### config.mk
export PLATFORM = ihp-sg13g2
export DESIGN_NAME = rx_program_loader
export DESIGN_NICKNAME = d
export VERILOG_FILES = /design/src/rtl/rx_loader_defs.sv /design/src/rtl/rx_loader_sum.sv /design/src/rtl/rx_program_loader.sv
export SDC_FILE = /design/constraint.sdc
export NUM_CORES = 1
export LEC_CHECK = 0
export ABC_AREA = 1
export ABC_CLOCK_PERIOD_IN_PS = 3000
export BUFFER_PORTS_ARGS = -buffer_cell sg13g2_buf_4
export CAP_MARGIN = 20
export CORE_ASPECT_RATIO = 1.4
export CORE_MARGIN = 20
export CORE_UTILIZATION = 40
export CTS_CLUSTER_SIZE = 7
export DETAILED_ROUTE_END_ITERATION = 8
export PLACE_DENSITY = 0.63
export SLEW_MARGIN = 20
export SYNTH_ARGS = -nofsm -noshare
export SYNTH_HDL_FRONTEND = slang
export SYNTH_SLANG_ARGS = --single-unit
### constraint.sdc
create_clock -name clk -period 3 [get_ports clk]
set_clock_uncertainty 0.05 [all_clocks]
set_input_delay 0.45 -clock clk [delete_from_list [all_inputs] [get_ports clk]]
set_output_delay 0.45 -clock clk [all_outputs]
set_load 0.02 [all_outputs]
### src/rtl/rx_loader_defs.sv
// Shared definitions for the receive-side program loader: state encodings and parameter defaults.
package rx_loader_defs;

   typedef enum logic [1:0] {
      LOAD  = 2'b00,
      CHECK = 2'b01,
      DONE  = 2'b10,
      ERROR = 2'b11
   } state_t;

   localparam int unsigned ADDR_W_DEFAULT    = 10;
   localparam logic [31:0] HALT_WORD_DEFAULT = 32'hFFFF_FFFF;

endpackage

### src/rtl/rx_loader_sum.sv
// Running modulo-2^32 sum of every word the loader stores; built only with RX_LOADER_CHECKSUM_EN.
module rx_loader_sum (
   input  logic        clk,
   input  logic        reset,
   input  logic        i_clear,
   input  logic        i_add,
   input  logic [31:0] i_word,
   output logic [31:0] o_sum
);

   logic [31:0] r_sum;

   always_ff @(posedge clk or negedge reset) begin
      if (!reset) begin
         r_sum <= '0;
      end else if (i_clear) begin
         r_sum <= '0;
      end else if (i_add) begin
         r_sum <= r_sum + i_word;
      end
   end

   assign o_sum = r_sum;

endmodule

### src/rtl/rx_program_loader.sv
// Streams UART-assembled words into instruction memory from address 0 until HALT, then releases the pipeline.
// Define RX_LOADER_CHECKSUM_EN to require a trailing checksum word before the image is accepted.
module rx_program_loader
   import rx_loader_defs::*;
#(
   parameter int unsigned ADDR_W    = ADDR_W_DEFAULT,
   parameter logic [31:0] HALT_WORD = HALT_WORD_DEFAULT
) (
   input  logic              clk,
   input  logic              reset,
   input  logic              go,
   input  logic [31:0]       din,
   input  logic              restart,
   output logic              imem_we,
   output logic [ADDR_W-1:0] imem_addr,
   output logic [31:0]       imem_data,
   output logic [ADDR_W:0]   word_count,
   output logic              load_done,
   output logic              pipe_enable,
   output logic              error
);

   localparam logic [ADDR_W:0] C_MEM_WORDS = {1'b1, {ADDR_W{1'b0}}};

   state_t              r_state;
   state_t              w_next_state;
   logic [ADDR_W-1:0]   r_addr;
   logic [ADDR_W:0]     r_count;
   logic                r_imem_we;
   logic [ADDR_W-1:0]   r_imem_addr;
   logic [31:0]         r_imem_data;
   logic                r_load_done;
   logic                r_pipe_enable;
   logic                r_error;
   logic                w_full;
   logic                w_write;
   logic                w_is_halt;

   assign w_full    = (r_count == C_MEM_WORDS);
   assign w_is_halt = (din == HALT_WORD);
   // restart outranks go, so a colliding word is dropped rather than written.
   assign w_write   = (r_state == LOAD) && go && !restart && !w_full;

`ifdef RX_LOADER_CHECKSUM_EN
   logic [31:0] w_sum;

   rx_loader_sum u_sum (
      .clk     (clk),
      .reset   (reset),
      .i_clear (restart),
      .i_add   (w_write),
      .i_word  (din),
      .o_sum   (w_sum)
   );
`endif

   // NOTE: next state gets its default first so no path through the case can infer a latch.
   always_comb begin
      w_next_state = r_state;
      if (restart) begin
         w_next_state = LOAD;
      end else begin
         case (r_state)
            LOAD: begin
               if (go) begin
                  if (w_full) begin
                     w_next_state = ERROR;
                  end else if (w_is_halt) begin
`ifdef RX_LOADER_CHECKSUM_EN
                     w_next_state = CHECK;
`else
                     w_next_state = DONE;
`endif
                  end
               end
            end
            CHECK: begin
`ifdef RX_LOADER_CHECKSUM_EN
               if (go) begin
                  w_next_state = (din == w_sum) ? DONE : ERROR;
               end
`else
               w_next_state = LOAD;
`endif
            end
            DONE:    w_next_state = DONE;
            ERROR:   w_next_state = ERROR;
            default: w_next_state = LOAD;
         endcase
      end
   end

   // NOTE: all state here updates with non-blocking assignments so every register samples pre-edge values.
   always_ff @(posedge clk or negedge reset) begin
      if (!reset) begin
         r_state       <= LOAD;
         r_addr        <= '0;
         r_count       <= '0;
         r_imem_we     <= 1'b0;
         r_imem_addr   <= '0;
         r_imem_data   <= '0;
         r_load_done   <= 1'b0;
         r_pipe_enable <= 1'b0;
         r_error       <= 1'b0;
      end else begin
         r_state   <= w_next_state;
         r_imem_we <= w_write;
         if (w_write) begin
            r_imem_addr <= r_addr;
            r_imem_data <= din;
         end
         if (restart) begin
            r_addr  <= '0;
            r_count <= '0;
         end else if (w_write) begin
            r_addr  <= r_addr + ADDR_W'(1);
            r_count <= r_count + (ADDR_W + 1)'(1);
         end
         // Status follows the settled state one edge later and drops at once on restart.
         r_load_done   <= (r_state == DONE) && (w_next_state == DONE);
         r_pipe_enable <= (r_state == DONE) && (w_next_state == DONE);
         r_error       <= (r_state == ERROR) && (w_next_state == ERROR);
      end
   end

   assign imem_we     = r_imem_we;
   assign imem_addr   = r_imem_addr;
   assign imem_data   = r_imem_data;
   assign word_count  = r_count;
   assign load_done   = r_load_done;
   assign pipe_enable = r_pipe_enable;
   assign error       = r_error;

endmodule

==> results of run 1 <==
## sequential cells by signal (all words and copies together), names as in the netlist
register	count
imem_data	32
word_count	11
imem_addr	10
r_addr	10
r_state	2
error	1
imem_we	1
pipe_enable	1
## worst paths after layout
path,slack [ns],cells past startpoint,endpoint,startpoint
hold / removal,0.21,1,pipe_enable,r_state[0]
min in group asynchronous,0.26,1,word_count[9],reset
setup reg to reg,1.28,11,imem_addr[3],word_count[0]
setup / recovery,1.28,11,imem_addr[3],word_count[0]
hold reg to reg,0.21,1,pipe_enable,r_state[0]
max in group asynchronous,1.88,4,imem_addr[3],reset
## kinds of logic (layout without fill, tap and decap cells)
group,count (synthesis),in the layout,synth area share
buffers and inverters,39,172,0.0583
AO/OA/AOI/OAI,30,30,0.0506
multiplexers,32,32,0.108
flip-flops,68,68,0.619
AND/OR/NAND/NOR,102,102,0.164
## layout make-up
class	count	area (sq um)	area share
Clock inverter	12	65.3	0.00910
Inverter	30	171	0.0237
Clock buffer	17	392	0.0546
Multi-Input combinational cell	164	1730	0.242
Sequential cell	68	3330	0.464
Timing Repair Buffer	113	1490	0.207
## report_power, final
part	internal [uW]	switching, uW	total [uW]
Combinational	144	123	267
Sequential	1320	35.5	1350
Clock	413	252	666
Total	1870	411	2280
## stage by stage
stage | utilization | cell area, sq um | total power [uW] | setup slack (ns) | hold WS [ns]
after global routing | 0.557 | 7180 | 2360 | 1.08 | 0.232
after global placement | 0.522 | 6720 | 1630 | 1.20 | 0.195
final | 0.557 | 7180 | 2280 | 1.28 | 0.213
after detailed placement | 0.522 | 6720 | 1640 | 1.16 | 0.198
after CTS | 0.557 | 7180 | 2300 | 1.26 | 0.219
after floorplan | - | 5380 | 1480 | 1.75 | 0.182
## per-layer routing
layer,share of wire,vias to the layer above
Metal4,0.0055,0
Metal3,0.46,18
Metal5,0,-
Metal1,-,1225
Metal2,0.54,980
## cells in the mapped netlist (2+ instances only)
library cell  instances  area [sq um]
dfrbpq_1             68          3330
nand2_1              37           269
mux2_1               32           581
inv_1                28           152
o21ai_1              23           209
nand3_1              18           163
nor2_1               18           131
nand4_1              11           120
a21oi_1               7          63.5
nor2_2                5          54.4
buf_8                 4          94.3
buf_2                 3          27.2
nand2_2               3          32.7
nand3b_1              3          38.1
nor4_1                2          21.8
==> qor.txt, run 1 <==
Cts bufs inserted: 17
Crit start category: flip-flop
CTS resizes: 0
Largest net degree at the start of global routing: 17
Post-synth cell types: 24
Root buf cell: buf_4
WL final: 10.5 mm
Antenna cells: 0
Die Wd: 138 microns
Max Cap Violations: 0
Relative slew slack: 0.883
Delay-heaviest family, CP: buffers and inverters
Cell area power density: 318 mW/mm^2
Total GRT Usage: 0.0611
Port buffer count: 92
Std cell rows: 35
Req. time, crit path: 3.15 ns
F_max: 0.582 GHz
HP Class: flip-flop to flip-flop
Clock sink total: 68
Starting Density: 0.417
Commonest non-fill, non-tap cell in the layout: buf_4
Post-synth top flop: dfrbpq_1
Most frequent cells in the layout: 93 x buf_4, 68 x dfrbpq_1, 40 x inv_1, 37 x nand2_1, 32 x mux2_1
Die height: 177 microns
Synthesized area: 0.00538 sq mm
Hold Fails Final Rpt: 0
Starting DRT DRC Count: 93
Final nets: 430
Global routing usage on Metal3: 0.0987
Clk slew on worst S/H paths: 0.03 ns
GRT Metal4 Usage: 0
Final worst-path cycle share: 0.572
Core area: 0.0129 sq mm
Register area share after synthesis: 0.619
Failing checks: max-fanout violations
CP Class: flip-flop to flip-flop
GR peak layer: Metal2
YS warnings: 1
Setup Viol. Count Final: 0
DP HPWL: 8.53 mm
Placed instance count: 375
Worst-skew pair later-pin latency: 0.33 ns
Status: finished, violations left
Most used cell, CP: buf_1
Post-Syn Instances: 271
Peak supply drop: 4.30 mV
Critical Path Slowest Stage Cell: dfrbpq_1
Ports: 93
Drc violations: 0
ANT nets after route: 0
Mean area per synthesized cell: 19.9 sq um
Routed length per instance: 26.0 microns
Layout cell share with drive strength beyond 1: 0.297
First-pass GRT wire length: 16.2 mm
Die area: 0.0245 sq mm
Seq cells post-synth: 68
Clock Tree Buf Depth: 2
Fin. max-slew vios: 0
Worst-Margin Slew: 0.293 ns
Endpoint type of the worst setup path: flip-flop
CTS tree: done
Vias per inst: 5.50
Unrepaired setup endpoints after global routing: no
Via count: 2223
Vias in the first global route: 2468
Tap Cells: 0
Worst Path Max Fanout: 8
Grt Metal2 use: 0.152
Crit-path cells: nor2_1 -> nand2_1 -> nor2_1 -> nand2_2 -> nand2_1 -> buf_1 -> buf_1 -> buf_1 -> buf_1 -> nand2_1 -> o21ai_1
Post-cts hold buffer count: 0
Htree depth: 4
Static leakage power: 0.407 uW
Gpl congestion: 0.596
Post-CTS setup buffers: 0
Area Growth Syn to Fin: 33.5%
CP bufs+invs: 4
Metal3 wire len: 4.81 mm
Initial antenna violation count: 0
Fin cells: 404
Max-fanout violation count: 1
Metal4 wire len: 58 microns
Pre-antenna DRT Iters: 4
WL Metal2: 5.64 mm
Critical Path AT: 1.87 ns
Minimum clock period: 1.72 ns
Grt ovf: 0
Worst path max stage delay: 0.23 ns
Syn Nets: 307
Sum Neg Setup Slack: 0 ns
# fillers: 713
(Power assumes the default switching activity.)
==> run 2: changes to the inputs <==
--- a/config.mk
+++ b/config.mk
@@ -6,7 +6,7 @@
 export NUM_CORES = 1
 export LEC_CHECK = 0
 export ABC_AREA = 1
-export ABC_CLOCK_PERIOD_IN_PS = 3000
+export ABC_CLOCK_PERIOD_IN_PS = 1800
 export BUFFER_PORTS_ARGS = -buffer_cell sg13g2_buf_4
 export CAP_MARGIN = 20
 export CORE_ASPECT_RATIO = 1.4
==> constraint.sdc (replaced) <==
create_clock -name clk -period 1.8 [get_ports clk]
set_clock_uncertainty 0.05 [all_clocks]
set_input_delay 0.27 -clock clk [delete_from_list [all_inputs] [get_ports clk]]
set_output_delay 0.27 -clock clk [all_outputs]
set_load 0.02 [all_outputs]
==> run 2 against run 1 <==
  * The flow still finishes with violations (max-fanout violations)
  * Critical endpoint is now imem_data[25]
  * Critical path depth decreased by 3
  * Total power rose by 67%
  * Count of clock-buffer cells in the layout unchanged
  * Hold slack got worse by 0.13 ns
  * Wire length grew 2.6%
  * Non-clock buffer count rose by 2
  * Cell count rose by 0.50%
  * Largest cell class unchanged
  * Die area unchanged
  * Register-to-register slack worse by 0.96 ns
  * Final area is 0.23% higher
  * Maximum frequency up 16%
==> qor.txt, run 2 (synthesis gave the netlist of run 1 again) <==
Status: finished, violations left
Failing checks: max-fanout violations
Metal4 wire len: 62 microns (+6.9%)
CP Class: flip-flop to flip-flop
Setup Viol. Count Final: 0 (unchanged)
Hold_sp: din[14]
WL final: 10.8 mm (+2.6%)
Sum Neg Setup Slack: 0 ns (unchanged)
Area Growth Syn to Fin: 33.8%
# fillers: 713 (unchanged)
Die height: 177 microns (unchanged)
Critical Path AT: 1.64 ns (-0.23 ns)
Fin. max-slew vios: 0 (unchanged)
F_max: 0.675 GHz (+16%)
Total GRT Usage: 0.0629 (+0.00182)
Multi-input logic area: 0.00173 sq mm (unchanged)
Clk slew on worst S/H paths: 0.03 ns (about the same)
Peak supply drop: 4.33 mV (+0.62%)
Minimum clock period: 1.48 ns (-0.236 ns)
Flip-flop and latch area: 0.00333 sq mm (unchanged)
Worst-Margin Slew: 0.263 ns (-0.0296 ns)
Root buf cell: buf_4
Grt ovf: 0 (unchanged)
Placement Cell Area: 0.00674 sq mm (+0.24%)
Gpl congestion: 0.593 (-0.57%)
Pre-antenna DRT Iters: 4 (unchanged)
Routed length per instance: 26.6 microns (+2.1%)
Req. time, crit path: 1.96 ns (-1.19 ns)
Clock Tree Buf Depth: 2 (unchanged)
Max reg flops: 32 (unchanged)
DP HPWL: 8.68 mm (+1.8%)
Initial antenna violation count: 0 (unchanged)
Ports: 93 (unchanged)
Die area: 0.0245 sq mm (unchanged)
Endpoint type of the worst setup path: flip-flop
R2r endpoint: imem_data[25]
WL Metal2: 5.76 mm (+2.1%)
Relative slew slack: 0.895 (+0.0118)
Hold Fails Final Rpt: 0 (unchanged)
Post-cts hold buffer count: 0 (unchanged)
Clock sink total: 68 (unchanged)
Core area: 0.0129 sq mm (unchanged)
Static leakage power: 0.407 uW (about the same)
Dpl ws: 0.263 ns (-0.895 ns)
CTS resizes: 0 (unchanged)
Starting Density: 0.417 (unchanged)
Setup ws final: 0.319 ns (-0.964 ns)
Std cell rows: 35 (unchanged)
Final worst-path cycle share: 0.823 (+0.250)
Worst Hold Endpoint: imem_data[14]
Vias per inst: 5.71 (+3.7%)
Max-fanout violation count: 1 (unchanged)
Worst Path Max Fanout: 8 (unchanged)
Metal3 wire len: 4.96 mm (+3.1%)
Crit start category: flip-flop
Max Cap Violations: 0 (unchanged)
Layout cell share with drive strength beyond 1: 0.298 (+0.00100)
Drc violations: 0 (unchanged)
Reg2reg start: word_count[0]
Tap Cells: 0 (unchanged)
Worst hold stages: 2 (+1)
Worst-skew pair later-pin latency: 0.33 ns (about the same)
Die Wd: 138 microns (unchanged)
ANT nets after route: 0 (unchanged)
Antenna cells: 0 (unchanged)
Cts bufs inserted: 17 (unchanged)
Cell area power density: 531 mW/mm^2 (+67%)
CTS tree: done
Via count: 2317 (+4.2%)
Port buffer count: 92 (unchanged)
Most frequent cells in the layout: 93 x buf_4, 68 x dfrbpq_1, 40 x inv_1, 37 x nand2_1, 32 x mux2_1
Commonest non-fill, non-tap cell in the layout: buf_4
Starting DRT DRC Count: 86 (-7.5%)
Largest net degree at the start of global routing: 17 (unchanged)
Htree depth: 4 (unchanged)
Worst r2r path cells: 8 (-3)
Post-CTS setup buffers: 0 (unchanged)
Final nets: 432 (+0.47%)
Vias in the first global route: 2483 (+0.61%)
HP Class: input port to flip-flop
Unrepaired setup endpoints after global routing: no
Post-route cell area: 0.00720 sq mm (+0.23%)
R2R setup slack: 0.32 ns (-0.96 ns)
First-pass GRT wire length: 16.7 mm (+3.1%)
-- run 2: how the worst max path moves through the flow --
| stage | from | to | slack [ns] | depth (start not counted) |
|---|---|---|---|---|
| CTS | word_count[0] | imem_data[6] | 0.29 | 8 |
| detailed placement | go | imem_data[6] | 0.26 | 7 |
| floorplan | word_count[0] | imem_data[21] | 0.67 | 8 |
| global placement | go | imem_data[10] | 0.32 | 7 |
| global route | word_count[0] | imem_data[6] | 0.15 | 8 |
| finish | word_count[0] | imem_data[25] | 0.32 | 8 |
-- run 2: routing by layer --
metal,track usage,share of wire,vias up
Metal5,0,0,-
Metal4,0,0.0057,0
Metal3,0.101,0.46,8
Metal2,0.158,0.53,1085
Metal1,-,-,1224
-- run 2: through the flow --
step | util | power (uW) | hold WS [ns] | std cells
2_1_floorplan | - | 2460 | 0.182 | 271
3_3_place_gp | 0.523 | 2720 | 0.195 | 377
3_5_place_dp | 0.523 | 2730 | 0.204 | 377
4_1_cts | 0.558 | 3850 | 0.0703 | 406
5_1_grt | 0.558 | 3960 | 0.0512 | 406
6_report | 0.558 | 3820 | 0.0851 | 406
-- run 2: final cells by class --
cell class	instances	share of cell area
flip-flops and latches	68	0.463
clock buffers	17	0.0544
multi-input cells	164	0.241
inverters	30	0.0237
repair buffers	115	0.209
clock inverters	12	0.00907
-- run 2: worst max-delay path, stage by stage, from the launching register on --
cell and delay [ns]:
dfrbpq_1 0.24, nor2_1 0.10, nand2_1 0.06, nor2_1 0.07, nand2_2 0.08, nand2_1 0.16
buf_2 0.17, buf_1 0.22, mux2_1 0.21
-- run 2: power breakdown --
group / switching (uW) / internal (uW) / total (uW)
registers: 59.6 / 2190 / 2250
clock network: 429 / 688 / 1120
logic: 208 / 241 / 448
==> run 3: changes to the inputs <==
--- a/config.mk
+++ b/config.mk
@@ -5,8 +5,8 @@
 export SDC_FILE = /design/constraint.sdc
 export NUM_CORES = 1
 export LEC_CHECK = 0
-export ABC_AREA = 1
-export ABC_CLOCK_PERIOD_IN_PS = 1800
+export ABC_AREA = 0
+export ABC_CLOCK_PERIOD_IN_PS = 1400
 export BUFFER_PORTS_ARGS = -buffer_cell sg13g2_buf_4
 export CAP_MARGIN = 20
 export CORE_ASPECT_RATIO = 1.4
@@ -14,7 +14,7 @@
 export CORE_UTILIZATION = 40
 export CTS_CLUSTER_SIZE = 7
 export DETAILED_ROUTE_END_ITERATION = 8
-export PLACE_DENSITY = 0.63
+export PLACE_DENSITY = 0.62
 export SLEW_MARGIN = 20
 export SYNTH_ARGS = -nofsm -noshare
 export SYNTH_HDL_FRONTEND = slang
==> constraint.sdc (replaced) <==
create_clock -name clk -period 1.4 [get_ports clk]
set_clock_uncertainty 0.05 [all_clocks]
set_input_delay 0.21 -clock clk [delete_from_list [all_inputs] [get_ports clk]]
set_output_delay 0.21 -clock clk [all_outputs]
set_load 0.02 [all_outputs]
==> run 3 against run 2 <==
  * The flow still finishes with violations (max-fanout violations)
  * Core utilization rose by 0.082 points
  * Die area rose by 3.3%
  * Synthesized cell count fell by 10%
  * Cell count fell by 2.7%
  * Non-clock buffer count rose by 21
  * Clock power rose by 28%
  * Area after synthesis rose by 4.5%
  * Via count fell by 2.2%
  * Global-route usage barely moved
  * Final area rose by 5.5%
  * Count of clock-buffer cells in the layout did not move
  * Sequential share of layout area fell by 2.4 points
  * Critical endpoint is now imem_data[21]
==> qor.txt, run 3 <==
Vias in the first global route: 2521 (+1.5%)
Clock Tree Buf Depth: 2 (unchanged)
Req. time, crit path: 1.56 ns (-0.40 ns)
Post-synth cell types: 26 (+8.3%)
Starting Density: 0.414 (-0.00345)
Post-synth top flop: dfrbpq_1
Critical Path Slowest Stage Cell: dfrbpq_1
Fin. max-slew vios: 0 (unchanged)
Area Growth Syn to Fin: 35.1%
Clock sink total: 68 (unchanged)
Cell area power density: 635 mW/mm^2 (+20%)
Max-fanout violation count: 1 (unchanged)
Unrepaired setup endpoints after global routing: no
Synthesized area: 0.00562 sq mm (+4.5%)
Std cell rows: 36 (+2.9%)
Antenna cells: 0 (unchanged)
Fin cells: 395 (-2.7%)
Post-synth top area share: 0.592 (-0.0268)
Failing checks: max-fanout violations
Most frequent cells in the layout: 95 x buf_4, 68 x dfrbpq_1, 53 x mux2_1, 28 x buf_1
Final worst-path cycle share: 0.940 (+0.117)
Max reg flops: 32 (unchanged)
Relative slew slack: 0.847 (-0.0476)
Sum Neg Setup Slack: 0 ns (unchanged)
Setup Viol. Count Final: 0 (unchanged)
Post-CTS setup buffers: 0 (unchanged)
Crit-path cells: nor4_2 -> and4_1 -> or3_1 -> buf_8 -> buf_2 -> mux2_1
Minimum clock period: 1.32 ns (-0.165 ns)
Seq cells post-synth: 68 (unchanged)
Core area: 0.0136 sq mm (+5.4%)
Hold Fails Final Rpt: 0 (unchanged)
Worst hold stages: 2 (unchanged)
F_max: 0.760 GHz (+13%)
CP Class: flip-flop to flip-flop
HP Class: input port to flip-flop
# fillers: 698 (-2.1%)
Gpl congestion: 0.566 (-4.4%)
Starting DRT DRC Count: 95 (+10%)
First-pass GRT wire length: 17.5 mm (+5.0%)
Leading area contributor after synthesis: dfrbpq_1
Tap Cells: 0 (unchanged)
Worst-skew pair later-pin latency: 0.33 ns (about the same)
Main area contributors after synthesis: dfrbpq_1 59%, mux2_1 17%, buf_16 3.2%, nand4_1 2.9%, nor2_1 2.5%
Die height: 180 microns (+1.7%)
Die area: 0.0253 sq mm (+3.3%)
Worst r2r path cells: 6 (-2)
Total GRT Usage: 0.0632 (+0.000236)
Pre-antenna DRT Iters: 4 (unchanged)
Peak supply drop: 4.98 mV (+15%)
ANT nets after route: 0 (unchanged)
Flip-flop and latch area: 0.00333 sq mm (unchanged)
Worst-Margin Slew: 0.383 ns (+0.119 ns)
Commonest non-fill, non-tap cell in the layout: buf_4
Syn Nets: 279 (-9.1%)
Crit start category: flip-flop
Most common cell in the synthesized netlist: dfrbpq_1
Vias per inst: 5.73 (+0.48%)
Critical Path AT: 1.48 ns (-0.16 ns)
Static leakage power: 0.440 uW (+8.1%)
Grt ovf: 0 (unchanged)
Endpoint type of the worst setup path: flip-flop
Cts bufs inserted: 17 (unchanged)
Worst Path Max Fanout: 8 (unchanged)
Placed instance count: 358 (-5.0%)
WL final: 11.3 mm (+4.7%)
Drc violations: 0 (unchanged)
Mean area per synthesized cell: 23.1 sq um (+17%)
Layout cell share with drive strength beyond 1: 0.304 (+0.00577)
CTS tree: done
Port buffer count: 92 (unchanged)
Root buf cell: buf_4
Placement Cell Area: 0.00701 sq mm (+4.0%)
Clk slew on worst S/H paths: 0.03 ns (about the same)
Status: finished, violations left
Register area share after synthesis: 0.592 (-0.0268)
Final nets: 421 (-2.5%)
Post-Syn Instances: 243 (-10%)
Multi-input logic area: 0.00197 sq mm (+14%)
Ports: 93 (unchanged)
Routed length per instance: 28.6 microns (+7.6%)
Worst path max stage delay: 0.23 ns (about the same)
Top cells by count, synth: 68 x dfrbpq_1, 53 x mux2_1, 19 x nor2_1
Initial antenna violation count: 0 (unchanged)
YS warnings: 1 (unchanged)
Largest net degree at the start of global routing: 17 (unchanged)
Post-route cell area: 0.00760 sq mm (+5.5%)
Die Wd: 140 microns (+1.6%)
Via count: 2265 (-2.2%)
DP HPWL: 9.00 mm (+3.7%)
Max Cap Violations: 0 (unchanged)
Htree depth: 4 (unchanged)
## run 3: cell types whose count changed in the layout (fill, tap and decap cells not counted), moves of 5 or more
cell	delta
o21ai_1	-19
dlygate4sd3_1	+8
nand2_1	-29
nor2_2	-5
inv_1	-21
buf_1	+6
nand3_1	-11
mux2_1	+21
nor2b_1	+10
nor3_1	+5
## run 3: worst paths after layout
| path | start | endpoint | slack [ns] |
|---|---|---|---|
| worst max-delay path | word_count[0] | imem_data[21] | 0.08 |
| worst min-delay path | din[1] | imem_data[1] | 0.03 |
| worst max register to register | word_count[0] | imem_data[21] | 0.08 |
| worst min register to register | r_state[0] | pipe_enable | 0.22 |
| max in group asynchronous | reset | r_addr[3] | 0.86 |
| min in group asynchronous | reset | word_count[7] | 0.04 |
## run 3: repair_timing
item,in CTS,in global routing
hold buffers,0,8
endpoints found under the setup margin,0,1
endpoints found under the hold margin,0,8
resized for setup,0,0
## run 3: layer usage
| metal | GRT usage | share of wire | wire length (microns) | vias to the layer above |
|---|---|---|---|---|
| Metal2 | 0.155 | 0.52 | 5910 | 1029 |
| Metal3 | 0.103 | 0.47 | 5340 | 14 |
| Metal1 | - | - | - | 1222 |
| Metal5 | 0 | 0 | 0 | - |
| Metal4 | 0 | 0.0031 | 35 | 0 |
## run 3: cells by family after synthesis
family                 count (synthesis)  share of synthesized area
flip-flops                            68                      0.592
multiplexers                          53                      0.171
buffers and inverters                 20                     0.0565
AO/OA/AOI/OAI                         11                     0.0194
AND/OR/NAND/NOR                       87                      0.150
XOR/XNOR                               4                     0.0103
## run 3: metrics by stage
stage | power (uW) | setup slack (ns) | util | hold WS [ns]
2_1_floorplan | 3110 | 0.114 | - | 0.189
4_1_cts | 4850 | 0.0916 | 0.550 | 0.00488
3_3_place_gp | 3410 | 0.0539 | 0.516 | 0.211
6_report | 4820 | 0.0840 | 0.559 | 0.0257
3_5_place_dp | 3410 | 0.0204 | 0.516 | 0.208
5_1_grt | 4990 | 0.0130 | 0.559 | 0.0000800
## run 3: area by class of cell
| cell class | count | area share |
|---|---|---|
| multi-input combinational | 155 | 0.260 |
| clock inverter | 12 | 0.00860 |
| sequential | 68 | 0.439 |
| timing repair buffer | 136 | 0.236 |
| clock buffer | 17 | 0.0516 |
| inverter | 7 | 0.00502 |
## run 3: worst max-delay path: cells and delay by family, from the launching register on
family,cells,cell delay (ns)
and+or+nand+nor,3,0.50
buffers and inverters,2,0.23
DFF,1,0.23
muxes,1,0.19
## run 3: power breakdown
| part | switching, uW | internal [uW] |
|---|---|---|
| Clock | 541 | 885 |
| Sequential | 59.3 | 2790 |
| Combinational | 233 | 309 |
